==> src/rtl/controle_busca_pkg.sv <==
// Shared constants and state encoding for the instruction-fetch sequencer.
package controle_busca_pkg;

    localparam int ADDR_W_DEF = 8;
    localparam int DATA_W_DEF = 8;

    // Program lengths of the ROM images in use
    localparam int PROG_LEN_ALGORITMO_BASE = 35;
    localparam int PROG_LEN_FIBONACCI      = 48;

    typedef enum logic [1:0] {
        ST_IDLE  = 2'd0,
        ST_FETCH = 2'd1,
        ST_DONE  = 2'd2
    } state_t;

endpackage

==> src/rtl/controle_busca_if.sv <==
// Fetch-unit bus: ROM address/data, instruction register handshake, redirect and status.
interface controle_busca_if #(
    parameter int ADDR_W = 8,
    parameter int DATA_W = 8
);
    logic              start;
    logic [ADDR_W-1:0] position;
    logic [DATA_W-1:0] instruction;
    logic [DATA_W-1:0] ir;
    logic [ADDR_W-1:0] ir_pc;
    logic              ir_valid;
    logic              ir_ready;
    logic              branch_valid;
    logic [ADDR_W-1:0] branch_target;
    logic              busy;
    logic              done;
    logic              err;

    modport master (
        input  start, instruction, ir_ready, branch_valid, branch_target,
        output position, ir, ir_pc, ir_valid, busy, done, err
    );

    modport slave (
        output start, instruction, ir_ready, branch_valid, branch_target,
        input  position, ir, ir_pc, ir_valid, busy, done, err
    );
endinterface

==> src/rtl/controle_busca.sv <==
// Instruction-fetch sequencer: owns the pc, addresses a combinational ROM and
// presents each fetched word in a valid/ready instruction register.
module controle_busca
    import controle_busca_pkg::*;
#(
    parameter int ADDR_W   = ADDR_W_DEF,
    parameter int DATA_W   = DATA_W_DEF,
    parameter int PROG_LEN = PROG_LEN_ALGORITMO_BASE,
    parameter int RESET_PC = 0
) (
    input  logic             clk,
    input  logic             rst_n,
    controle_busca_if.master bus
);

    // One extra pc bit so a full 2**ADDR_W program ends without wrapping to 0
    localparam int              PC_W   = ADDR_W + 1;
    localparam logic [PC_W-1:0] END_PC = PC_W'(PROG_LEN);
    localparam logic [PC_W-1:0] PC_RST = PC_W'(RESET_PC);

    state_t            state_q, state_d;
    logic [PC_W-1:0]   pc_q, pc_d;
    logic [DATA_W-1:0] ir_q, ir_d;
    logic [ADDR_W-1:0] ir_pc_q, ir_pc_d;
    logic              ir_valid_q, ir_valid_d;
    logic              err_q, err_d;

    logic in_fetch, fetching, xfer, load, restart, bad_target;

    assign in_fetch   = (state_q == ST_FETCH);
    assign fetching   = (pc_q < END_PC);
    assign xfer       = ir_valid_q & bus.ir_ready;
    assign load       = in_fetch & fetching & (!ir_valid_q | bus.ir_ready);
    assign restart    = bus.start & !in_fetch;
    assign bad_target = ({1'b0, bus.branch_target} >= END_PC);

    // State register
    always_ff @(posedge clk or negedge rst_n) begin
        if (!rst_n) state_q <= ST_IDLE;
        else        state_q <= state_d;
    end

    // Next-state logic
    always_comb begin
        state_d = state_q;
        unique case (state_q)
            ST_IDLE, ST_DONE: if (bus.start) state_d = ST_FETCH;
            ST_FETCH: begin
                if (bus.branch_valid) begin
                    if (bad_target) state_d = ST_DONE;
                end else if (xfer && !fetching) begin
                    state_d = ST_DONE;
                end
            end
            default: state_d = ST_IDLE;
        endcase
    end

    // State-decoded outputs
    always_comb begin
        bus.busy = in_fetch;
        bus.done = (state_q == ST_DONE);
    end

    // Datapath: a redirect beats both load and stall
    always_comb begin
        pc_d       = pc_q;
        ir_d       = ir_q;
        ir_pc_d    = ir_pc_q;
        ir_valid_d = ir_valid_q;
        err_d      = err_q;
        if (restart) begin
            pc_d       = PC_RST;
            ir_valid_d = 1'b0;
            err_d      = 1'b0;
        end else if (in_fetch) begin
            if (bus.branch_valid) begin
                ir_valid_d = 1'b0;
                if (bad_target) err_d = 1'b1;
                else            pc_d  = {1'b0, bus.branch_target};
            end else if (load) begin
                ir_d       = bus.instruction;
                ir_pc_d    = pc_q[ADDR_W-1:0];
                ir_valid_d = 1'b1;
                pc_d       = pc_q + PC_W'(1);
            end else if (xfer) begin
                ir_valid_d = 1'b0;
            end
        end
    end

    always_ff @(posedge clk or negedge rst_n) begin
        if (!rst_n) begin
            pc_q       <= PC_RST;
            ir_q       <= '0;
            ir_pc_q    <= '0;
            ir_valid_q <= 1'b0;
            err_q      <= 1'b0;
        end else begin
            pc_q       <= pc_d;
            ir_q       <= ir_d;
            ir_pc_q    <= ir_pc_d;
            ir_valid_q <= ir_valid_d;
            err_q      <= err_d;
        end
    end

    assign bus.position = pc_q[ADDR_W-1:0];
    assign bus.ir       = ir_q;
    assign bus.ir_pc    = ir_pc_q;
    assign bus.ir_valid = ir_valid_q;
    assign bus.err      = err_q;

endmodule
==> src/flat_wrapper.sv <==
// flat-port wrapper written by rule: the top's interface ports become plain ports
module controle_busca_flat import controle_busca_pkg::*;
#(
    parameter int ADDR_W   = ADDR_W_DEF,
    parameter int DATA_W   = DATA_W_DEF,
    parameter int PROG_LEN = PROG_LEN_ALGORITMO_BASE,
    parameter int RESET_PC = 0
)
  (clk, rst_n, bus_start, bus_instruction, bus_ir_ready, bus_branch_valid, bus_branch_target, bus_position, bus_ir, bus_ir_pc, bus_ir_valid, bus_busy, bus_done, bus_err);
  controle_busca_if #(.ADDR_W(ADDR_W), .DATA_W(DATA_W)) bus_i ();
  input  logic clk;
  input  logic rst_n;
  input wire logic [$bits(bus_i.start)-1:0] bus_start;
  input wire logic [$bits(bus_i.instruction)-1:0] bus_instruction;
  input wire logic [$bits(bus_i.ir_ready)-1:0] bus_ir_ready;
  input wire logic [$bits(bus_i.branch_valid)-1:0] bus_branch_valid;
  input wire logic [$bits(bus_i.branch_target)-1:0] bus_branch_target;
  output wire logic [$bits(bus_i.position)-1:0] bus_position;
  output wire logic [$bits(bus_i.ir)-1:0] bus_ir;
  output wire logic [$bits(bus_i.ir_pc)-1:0] bus_ir_pc;
  output wire logic [$bits(bus_i.ir_valid)-1:0] bus_ir_valid;
  output wire logic [$bits(bus_i.busy)-1:0] bus_busy;
  output wire logic [$bits(bus_i.done)-1:0] bus_done;
  output wire logic [$bits(bus_i.err)-1:0] bus_err;
  assign bus_i.start = bus_start;
  assign bus_i.instruction = bus_instruction;
  assign bus_i.ir_ready = bus_ir_ready;
  assign bus_i.branch_valid = bus_branch_valid;
  assign bus_i.branch_target = bus_branch_target;
  assign bus_position = bus_i.position;
  assign bus_ir = bus_i.ir;
  assign bus_ir_pc = bus_i.ir_pc;
  assign bus_ir_valid = bus_i.ir_valid;
  assign bus_busy = bus_i.busy;
  assign bus_done = bus_i.done;
  assign bus_err = bus_i.err;
  controle_busca #(.ADDR_W(ADDR_W), .DATA_W(DATA_W), .PROG_LEN(PROG_LEN), .RESET_PC(RESET_PC)) u_core (.clk(clk), .rst_n(rst_n), .bus(bus_i));
endmodule
==> config.mk <==
export PLATFORM = ihp-sg13g2
export DESIGN_NAME = controle_busca_flat
export DESIGN_NICKNAME = d
export VERILOG_FILES = /design/src/rtl/controle_busca_pkg.sv /design/src/rtl/controle_busca_if.sv /design/src/rtl/controle_busca.sv /design/src/flat_wrapper.sv
export SDC_FILE = /design/constraint.sdc
export NUM_CORES = 1
export LEC_CHECK = 0
export BUFFER_PORTS_ARGS = -buffer_cell sg13g2_buf_4
export CAP_MARGIN = 30
export CORE_MARGIN = 22
export CORE_UTILIZATION = 52
export CTS_CLUSTER_DIAMETER = 60
export DETAILED_ROUTE_END_ITERATION = 10
export GPL_TIMING_DRIVEN = 1
export PLACE_DENSITY = 0.81
export SETUP_SLACK_MARGIN = 0.4
export SLEW_MARGIN = 20
export SYNTH_ARGS = -nofsm -noshare
export SYNTH_HDL_FRONTEND = slang
export SYNTH_SLANG_ARGS = --single-unit
==> constraint.sdc <==
create_clock -name clk -period 1.35 [get_ports clk]
set_input_delay 0.2025 -clock clk [delete_from_list [all_inputs] [get_ports clk]]
set_output_delay 0.2025 -clock clk [all_outputs]
set_load 0.01 [all_outputs]
==> impl_metrics.env, run 1 <==
export IMPL_outcome="completed"
export IMPL_p_per_area_nw_per_um2=946
export IMPL_worstReg2RegEnd="u_core.bus.ir_pc[2]"
export IMPL_yosys_cell_count_top_type="dfrbpq_1"
export IMPL_floorplan_initialDensity_pct=55.4
export IMPL_drv_fanout=0
export IMPL_core_region_area_sq_um=4900
export IMPL_ys_flop_type="dfrbpq_1"
export IMPL_insertion_delay_ns=0.22
export IMPL_synth_cell_types=28
export IMPL_num_vias=1331
export IMPL_ir_drop_mv=3.81
export IMPL_hold_class="input pin to flip-flop"
export IMPL_syn_cell_area_sq_um=2720
export IMPL_die_area_sq_um=13500
export IMPL_dp_hpwl_um=4400
export IMPL_nWellTaps=0
export IMPL_cts_inserted_buffers=9
export IMPL_worstPathCellList="nand2b_1, buf_8, nor2_2, nand2_1, or2_2, buf_2, mux2_1"
export IMPL_grt_pass1_wl_um=8730
export IMPL_worst_r2r_path_depth=7
export IMPL_avgSynthCellArea_sq_um=18.5
export IMPL_holdPathStages=2
export IMPL_drv_cap=0
export IMPL_fillCellCount=189
export IMPL_htreeDepth=3
export IMPL_yosysTopAreaCellShare_pct=52.3
export IMPL_path_buf_inv=2
export IMPL_fin_crit_sh_pct=76.2
export IMPL_rrSetupSlack_ns=0.32
export IMPL_die_h_um=116
export IMPL_io_buffers=48
export IMPL_clockBufferDepth=2
export IMPL_hold_viol=0
export IMPL_finalWirelength_um=5770
export IMPL_yosysTopAreaCell="dfrbpq_1"
export IMPL_cp_start_kind="flip-flop"
export IMPL_worstPathRequired_ns=1.45
export IMPL_antenna_found_initial=0
export IMPL_crit_path_max_incr_delay_ns=0.18
export IMPL_drv_slew=0
export IMPL_area_growth_synth_to_final_pct=39.2
export IMPL_busiest_layer="Metal2"
export IMPL_final_util_pct=77.2
export IMPL_ant_nets=0
export IMPL_reg2reg_from="u_core.state_q[1]"
export IMPL_ys_seq_elements=29
export IMPL_cp_arrival_ns=1.12
export IMPL_crit_type="flip-flop to flip-flop"
export IMPL_p_leak_nw=107
export IMPL_n_antenna_cell=0
export IMPL_die_w_um=116
export IMPL_crit_fanout=4
export IMPL_drc=0
export IMPL_num_rows=18
export IMPL_cts_root_buf="buf_4"
export IMPL_fmax_ghz=0.972
export IMPL_io_pins=49
export IMPL_use_metal4_pct=0
export IMPL_grt_pass1_vias=1318
export IMPL_min_delay_worst_endpoint="u_core.bus.ir[1]"
export IMPL_clkTransAtPathRegs_ns=0.04
export IMPL_grt_setup_unrepaired="true"
export IMPL_grt_use_total_pct=5.86
export IMPL_drive_above_1_share_pct=40.0
export IMPL_drtPass1Iterations=4
export IMPL_tritoncts="built"
export IMPL_fin_nets=242
export IMPL_min_from="bus_instruction[1]"
export IMPL_crit_slowest_cell="dfrbpq_1"
export IMPL_synth_area_top_cells="dfrbpq_1 (52%), mux2_1 (11%), a22oi_1 (2.8%)"
export IMPL_grt_max_degree=9
export IMPL_cts_sinks=29
export IMPL_end_kind="flip-flop"
export IMPL_path_delay_family="simple AND/OR/NAND/NOR gates"
export IMPL_wl_per_cell_um=25.7
export IMPL_relSlewSlack_pct=91.2
export IMPL_grt_use_metal2_pct=14.7
export IMPL_setup_violations=0
export IMPL_overflow=0
export IMPL_synth_cells=147
export IMPL_yosys_top_cells_count="dfrbpq_1 (29), mux2_1 (16), nand2_1 (10)"
export IMPL_use_metal3_pct=9.42
export IMPL_synth_warnings=1
export IMPL_fin_crit_ns=1.03
export IMPL_drtIter0Drc=92
export IMPL_tightestPinTransition_ns=0.222
export IMPL_fin_skew_ns=0.00853
export IMPL_fin_setup_tns_ns=0
export IMPL_gp_congestion=0.578
export IMPL_syn_nets=168
export IMPL_vias_per_cell=5.92
export IMPL_ys_seq_area_share_pct=52.3
==> metal layers <==
metal | wire length [um] | share of wire, % | vias up
Metal5 | 0 | 0 | -
Metal4 | 129 | 2.2 | 0
Metal3 | 2640 | 46 | 30
Metal2 | 3000 | 52 | 620
Metal1 | - | - | 681
==> cell families after synthesis <==
kind of cell,count (synthesis),synth area share (%)
AOI/OAI and AO/OA,24,9.48
buffers and inverters,21,7.22
xor gates and xnor gates,2,1.07
muxes,16,10.7
and+or+nand+nor,55,19.2
DFF,29,52.3
==> where the power goes <==
group / internal, mW / switching, mW
sequential: 1.62 / 0.143
clock: 0.275 / 0.211
combinational: 0.788 / 0.542
total: 2.68 / 0.896
==> placed cells by master (no fill, tap or decap), types with 2 or more instances in the layout <==
| master | netlist | layout |
|---|---|---|
| nand2_1 | 10 | 9 |
| o21ai_1 | 7 | 7 |
| inv_1 | 6 | 8 |
| dfrbpq_2 | 0 | 7 |
| nand2b_1 | 6 | 5 |
| a21oi_2 | 1 | 3 |
| dfrbpq_1 | 29 | 22 |
| nand4_1 | 3 | 3 |
| a21o_1 | 3 | 3 |
| nand3_1 | 5 | 5 |
| a22oi_1 | 7 | 7 |
| buf_1 | 9 | 20 |
| a221oi_1 | 2 | 2 |
| a21oi_1 | 4 | 2 |
| xnor2_1 | 2 | 2 |
| and2_1 | 8 | 7 |
| buf_2 | 0 | 6 |
| inv_2 | 1 | 2 |
| buf_8 | 2 | 5 |
| nor2_1 | 7 | 5 |
| nor3_2 | 3 | 3 |
| buf_4 | 3 | 58 |
| nand3b_1 | 4 | 4 |
| mux2_1 | 16 | 16 |
| nor3_1 | 2 | 2 |
| nor2_2 | 0 | 2 |
| nor2b_1 | 2 | 2 |
==> repair_timing <==
action,4_1_cts,5_1_grt
gates resized for setup,11,14
setup buffers,15,3
hold buffers,0,0
gates cloned,0,0
pin swaps,10,7
endpoints found under the setup margin,26,28
==> how the worst max path moves through the flow <==
stage,start,to,slack [ns],cells after the start
after floorplan,u_core.state_q[1],u_core.pc_q[1],0.32,7
after global placement,u_core.state_q[0],u_core.bus.ir[2],0.20,6
after detailed placement,u_core.state_q[0],u_core.bus.ir[0],0.17,6
after CTS,u_core.state_q[1],u_core.pc_q[4],0.34,8
after global routing,u_core.state_q[1],u_core.pc_q[5],0.27,8
final,u_core.state_q[1],u_core.bus.ir_pc[2],0.32,7
==> state kept, by name, summed over array words and instances (netlist names) <==
signal	cells
u_core.state_q	2
u_core.bus.ir_valid	1
u_core.bus.err	1
u_core.bus.ir_pc	8
u_core.pc_q	9
u_core.bus.ir	8
==> worst register-to-register path: stages, from the launching register on <==
cell and delay [ns]:
dfrbpq_1 0.18, nand2b_1 0.10, buf_8 0.09, nor2_2 0.07, nand2_1 0.06, or2_2 0.16, buf_2 0.11, mux2_1 0.13
==> cell type report <==
| cell class | instances | area [sq um] | area share [%] |
|---|---|---|---|
| clock buffers | 12 | 152 | 4.03 |
| clock inverters | 3 | 16.3 | 0.432 |
| repair buffers | 77 | 1010 | 26.6 |
| inverters | 7 | 41.7 | 1.10 |
| multi-input cells | 97 | 1130 | 29.9 |
| flip-flops and latches | 29 | 1430 | 37.9 |
==> per-stage QoR <==
step	cells	area, sq um	power (mW)	setup WS (ns)	hold slack, ns
finish	225	3780	3.58	0.321	0.178
floorplan	147	2780	2.43	0.324	0.266
CTS	222	3690	3.47	0.342	0.171
detailed placement	192	3360	2.87	0.171	0.272
global placement	192	3360	2.85	0.205	0.268
global route	225	3780	3.74	0.267	0.166
No activity file was read; power rests on OpenSTA's default activity.
==> run 2: changes to the inputs <==
==> constraint.sdc (replaced) <==
create_clock -name clk -period 0.98 [get_ports clk]
set_input_delay 0.147 -clock clk [delete_from_list [all_inputs] [get_ports clk]]
set_output_delay 0.147 -clock clk [all_outputs]
set_load 0.01 [all_outputs]
==> impl_metrics.env, run 2 (synthesis gave the netlist of run 1 again) <==
export IMPL_place_inst=217
export IMPL_drv_cap=0
export IMPL_worstPathRequired_ns=1.04
export IMPL_grt_pass1_vias=1640
export IMPL_gp_congestion=0.560
export IMPL_antenna_found_initial=0
export IMPL_n_antenna_cell=0
export IMPL_tritoncts="built"
export IMPL_clkTransAtPathRegs_ns=0.05
export IMPL_io_pins=49
export IMPL_fin_skew_ns=0.0117
export IMPL_setup_ws_ns=-0.348
export IMPL_hold_class="input pin to flip-flop"
export IMPL_layout_common_cells="buf_1 (53), buf_8 (41), buf_4 (29)"
export IMPL_p_leak_nw=88.5
export IMPL_drive_above_1_share_pct=47.2
export IMPL_hold_viol=0
export IMPL_core_region_area_sq_um=4900
export IMPL_grt_pass1_wl_um=12600
export IMPL_total_power_mw=6.29
export IMPL_outcome="complete, but fails checks"
export IMPL_die_h_um=116
export IMPL_violations="negative setup slack"
export IMPL_dp_hpwl_um=4790
export IMPL_cp_arrival_ns=1.39
export IMPL_drtPass1Iterations=4
export IMPL_setup_violations=27
export IMPL_overflow=0
export IMPL_crit_top_cell="a22oi_1"
export IMPL_relSlewSlack_pct=90.7
export IMPL_clockBufferDepth=2
export IMPL_crit_type="flip-flop to flip-flop"
export IMPL_hold_buffers=0
export IMPL_grt_setup_unrepaired="true"
export IMPL_vias_per_cell=6.61
export IMPL_crit_path_max_incr_delay_ns=0.20
export IMPL_end_kind="flip-flop"
export IMPL_num_vias=1791
export IMPL_fin_nets=287
export IMPL_regMostFlops="u_core.pc_q"
export IMPL_final_cell_count_no_fill=271
export IMPL_die_w_um=116
export IMPL_fillCellCount=90
export IMPL_fin_crit_sh_pct=136
export IMPL_p_per_area_nw_per_um2=1380
export IMPL_crit_slowest_cell="dfrbpq_2"
export IMPL_layout_commonest_cell="buf_1"
export IMPL_multi_input_area_sq_um=1150
export IMPL_fmax_ghz=0.753
export IMPL_crit_fanout=4
export IMPL_cp_start_kind="flip-flop"
export IMPL_drv_fanout=0
export IMPL_grt_use_total_pct=8.54
export IMPL_fin_setup_tns_ns=-4.03
export IMPL_largest_register_ffs=9
export IMPL_cts_inserted_buffers=9
export IMPL_die_area_sq_um=13500
export IMPL_drv_slew=0
export IMPL_worstPathCellList="nor3_2, nand3_1, a22oi_1, buf_2, nand3b_1, a22oi_1"
export IMPL_grt_max_degree=9
export IMPL_ant_nets=0
export IMPL_cts_sinks=29
export IMPL_insertion_delay_ns=0.22
export IMPL_final_util_pct=93.3
export IMPL_seq_area_sq_um=1470
export IMPL_area_growth_synth_to_final_pct=68.3
export IMPL_nWellTaps=0
export IMPL_tightestPinTransition_ns=0.234
export IMPL_drtIter0Drc=176
export IMPL_num_rows=18
export IMPL_finalWirelength_um=9800
export IMPL_drc=0
export IMPL_ir_drop_mv=14.2
export IMPL_fin_crit_ns=1.33
export IMPL_htreeDepth=3
export IMPL_floorplan_initialDensity_pct=55.4
export IMPL_cts_root_buf="buf_4"
export IMPL_wl_per_cell_um=36.1
export IMPL_io_buffers=48
## run 2: cell count changes in the layout (fill, tap and decap cells not counted), sizes merged
| cell | delta |
|---|---|
| buf | +46 |
## run 2: cell type report
class                           count  share of cell area (%)
Sequential cell                    29                    32.1
Multi-Input combinational cell     97                    25.2
Clock buffer                       13                    3.49
Inverter                            7                    1.15
Timing Repair Buffer              122                    37.7
Clock inverter                      3                   0.357
## run 2: metrics by stage
step           worst slack, ns  hold WS [ns]  area, sq um
2_1_floorplan          -0.0457         0.226         2790
3_3_place_gp           -0.0320         0.267         3560
3_5_place_dp           -0.0574         0.273         3560
4_1_cts                -0.0391         0.123         4270
5_1_grt                 -0.379         0.105         4570
6_report                -0.348         0.121         4570
## run 2: timing repair
action / 4_1_cts / 5_1_grt
gates resized for setup: 71 / 28
setup buffers: 23 / 15
endpoints found under the setup margin: 57 / 57
pin swaps: 12 / 12
## run 2: worst max-delay path, delay by kind of cell, from the launching register on
family	cells	cell delay, ns
buffers and inverters	1	0.15
flip-flops	1	0.20
AO/OA/AOI/OAI	2	0.34
AND/OR/NAND/NOR	3	0.50
## run 2: final timing paths
kind                       slack, ns  depth (start not counted)             endpoint               start
setup / recovery               -0.35                          6       u_core.pc_q[3]      u_core.pc_q[6]
hold / removal                  0.12                          2     u_core.bus.ir[6]  bus_instruction[6]
setup reg to reg               -0.35                          6       u_core.pc_q[3]      u_core.pc_q[6]
hold reg to reg                 0.38                          2       u_core.pc_q[5]      u_core.pc_q[5]
max in group asynchronous       0.50                          3  u_core.bus.ir_pc[2]               rst_n
min in group asynchronous       0.14                          1     u_core.bus.ir[2]               rst_n
## run 2: metal layers
layer / vias up / GRT usage, % / wire length (um)
Metal1: 773 / - / -
Metal2: 870 / 22.6 / 4560
Metal3: 148 / 12.8 / 4020
Metal4: 0 / 0.0693 / 1210
Metal5: - / 0 / 0
## run 2: report_power, final
| group | internal, mW | switching [mW] | total, mW |
|---|---|---|---|
| sequential | 2.29 | 0.272 | 2.56 |
| clock | 0.392 | 0.362 | 0.754 |
| combinational | 1.83 | 1.15 | 2.98 |
| total | 4.51 | 1.78 | 6.29 |
==> run 3: changes to the inputs <==
--- a/config.mk
+++ b/config.mk
@@ -12,7 +12,7 @@
 export CTS_CLUSTER_DIAMETER = 60
 export DETAILED_ROUTE_END_ITERATION = 10
 export GPL_TIMING_DRIVEN = 1
-export PLACE_DENSITY = 0.81
+export PLACE_DENSITY_LB_ADDON = 0.1
 export SETUP_SLACK_MARGIN = 0.4
 export SLEW_MARGIN = 20
 export SYNTH_ARGS = -nofsm -noshare
==> constraint.sdc (replaced) <==
create_clock -name clk -period 1.3 [get_ports clk]
set_input_delay 0.195 -clock clk [delete_from_list [all_inputs] [get_ports clk]]
set_output_delay 0.195 -clock clk [all_outputs]
set_load 0.01 [all_outputs]
==> impl_metrics.env, run 3 (synthesis gave the netlist of run 1 again) <==
export IMPL_outcome="completed"
export IMPL_cts_inserted_buffers=9
export IMPL_crit_type="flip-flop to flip-flop"
export IMPL_p_sw_uw=945
export IMPL_layout_commonest_cell="buf_4"
export IMPL_fillCellCount=172
export IMPL_fin_nets=246
export IMPL_min_from="bus_start"
export IMPL_num_vias=1378
export IMPL_rrSetupSlack_ns=0.27
export IMPL_grt_pass1_wl_um=9190
export IMPL_ir_drop_mv=6.80
export IMPL_pwr_share_comb_pct=37.4
export IMPL_cp_start_kind="flip-flop"
export IMPL_ant_nets=0
export IMPL_holdPathStages=2
export IMPL_worstReg2RegEnd="u_core.bus.ir[7]"
export IMPL_p_leak_nw=106
export IMPL_crit_path_max_incr_delay_ns=0.20
export IMPL_n_antenna_cell=0
export IMPL_drtPass1Iterations=4
export IMPL_path_buf_inv=1
export IMPL_die_w_um=116
export IMPL_nWellTaps=0
export IMPL_fin_setup_tns_ns=0
export IMPL_final_cell_count_no_fill=230
export IMPL_die_h_um=116
export IMPL_p_per_area_nw_per_um2=979
export IMPL_htreeDepth=3
export IMPL_end_kind="flip-flop"
export IMPL_relSlewSlack_pct=90.5
export IMPL_worst_r2r_path_depth=6
export IMPL_insertion_delay_ns=0.22
export IMPL_drv_fanout=0
export IMPL_layout_common_cells="buf_4 (59), buf_1 (24), dfrbpq_1 (23)"
export IMPL_worstPathCellList="nor3_2, a21oi_2, nand2b_1, or2_2, buf_8, mux2_1"
export IMPL_path_delay_family="simple AND/OR/NAND/NOR gates"
export IMPL_min_delay_worst_endpoint="u_core.bus.err"
export IMPL_vias_per_cell=5.99
export IMPL_crit_fanout=7
export IMPL_tritoncts="built"
export IMPL_cts_sinks=29
export IMPL_io_buffers=48
export IMPL_worstPathRequired_ns=1.39
export IMPL_grt_pass1_vias=1397
export IMPL_antenna_found_initial=0
export IMPL_hold_viol=0
export IMPL_critPathLaunch="u_core.pc_q[4]"
export IMPL_regMostFlops="u_core.pc_q"
export IMPL_fmax_ghz=0.971
export IMPL_area_growth_synth_to_final_pct=41.1
export IMPL_grt_setup_unrepaired="true"
export IMPL_drtIter0Drc=134
export IMPL_design_area_sq_um=3830
export IMPL_drive_above_1_share_pct=40.4
export IMPL_dpl_cell_area_sq_um=3370
export IMPL_largest_register_ffs=9
export IMPL_drv_cap=0
export IMPL_internal_power_mw=2.81
export IMPL_fin_crit_sh_pct=79.2
export IMPL_drv_slew=0
export IMPL_floorplan_initialDensity_pct=55.4
export IMPL_hold_buffers=0
export IMPL_clockBufferDepth=2
export IMPL_gp_congestion=0.538
export IMPL_num_rows=18
export IMPL_grt_max_degree=9
export IMPL_seqPwrFrac_pct=48.8
export IMPL_hold_class="input pin to flip-flop"
export IMPL_cts_root_buf="buf_4"
export IMPL_crit_slowest_cell="dfrbpq_2"
export IMPL_total_power_mw=3.75
export IMPL_drc=0
export IMPL_dp_hpwl_um=4300
export IMPL_swShare_pct=25.2
export IMPL_fin_skew_ns=0.00556
export IMPL_clkTransAtPathRegs_ns=0.04
export IMPL_finalWirelength_um=5900
export IMPL_place_inst=194
export IMPL_io_pins=49
export IMPL_cp_arrival_ns=1.12
export IMPL_tightestPinTransition_ns=0.238
export IMPL_core_region_area_sq_um=4900
export IMPL_die_area_sq_um=13500
export IMPL_overflow=0
export IMPL_setup_violations=0
export IMPL_wl_per_cell_um=25.7
export IMPL_fin_crit_ns=1.03
export IMPL_reg2reg_from="u_core.pc_q[4]"
export IMPL_final_util_pct=78.3
export IMPL_grt_use_total_pct=6.16
export IMPL_pwr_share_clk_pct=13.8
-- run 3: per-layer routing --
layer	up-vias	wire length [um]	global-route usage, %
Metal1	687	-	-
Metal2	655	2890	14.8
Metal5	-	0	0
Metal4	0	137	0
Metal3	36	2880	10.4
-- run 3: repair_timing --
action                                 in CTS  in global routing
gates resized for setup                    19                 11
setup endpoints to repair                  27                 32
setup buffers                              15                  5
endpoints found under the hold margin       0                  0
gates cloned                                0                  0
pin swaps                                  15                 11
-- run 3: final cells by class --
cell class,count,area [sq um],share of cell area (%)
sequential,29,1430,37.3
multi-input combinational,97,1140,29.8
clock buffer,13,160,4.16
timing repair buffer,81,1040,27.2
clock inverter,3,16.3,0.426
inverter,7,41.7,1.09
-- run 3: worst max path at each step --
stage / endpoint / cells past startpoint
2_1_floorplan: u_core.pc_q[1] / 7
3_3_place_gp: u_core.bus.ir_pc[2] / 6
3_5_place_dp: u_core.pc_q[5] / 6
4_1_cts: u_core.bus.ir[7] / 6
5_1_grt: u_core.pc_q[0] / 7
6_report: u_core.bus.ir[7] / 6
-- run 3: stage by stage --
stage                     setup WS [ns]  hold slack [ns]
after floorplan                   0.274            0.266
after global placement            0.219            0.268
after detailed placement          0.199            0.269
after CTS                         0.276            0.156
after global routing              0.191            0.151
final                             0.270            0.168
-- run 3: worst reg2reg max path, stage delays in order (launching register included) --
cell      delay [ns]
dfrbpq_2        0.20
nor3_2          0.11
a21oi_2         0.08
nand2b_1        0.10
or2_2           0.17
buf_8           0.10
mux2_1          0.15
-- run 3: power groups by stage --
stage / sequential [mW] / combinational [mW] / clock (mW)
CTS: 1.83 / 1.33 / 0.526
detailed placement: 1.86 / 1.12 / 0
floorplan: 1.86 / 0.666 / 0
global route: 1.87 / 1.52 / 0.562
finish: 1.83 / 1.40 / 0.519
global placement: 1.85 / 1.11 / 0
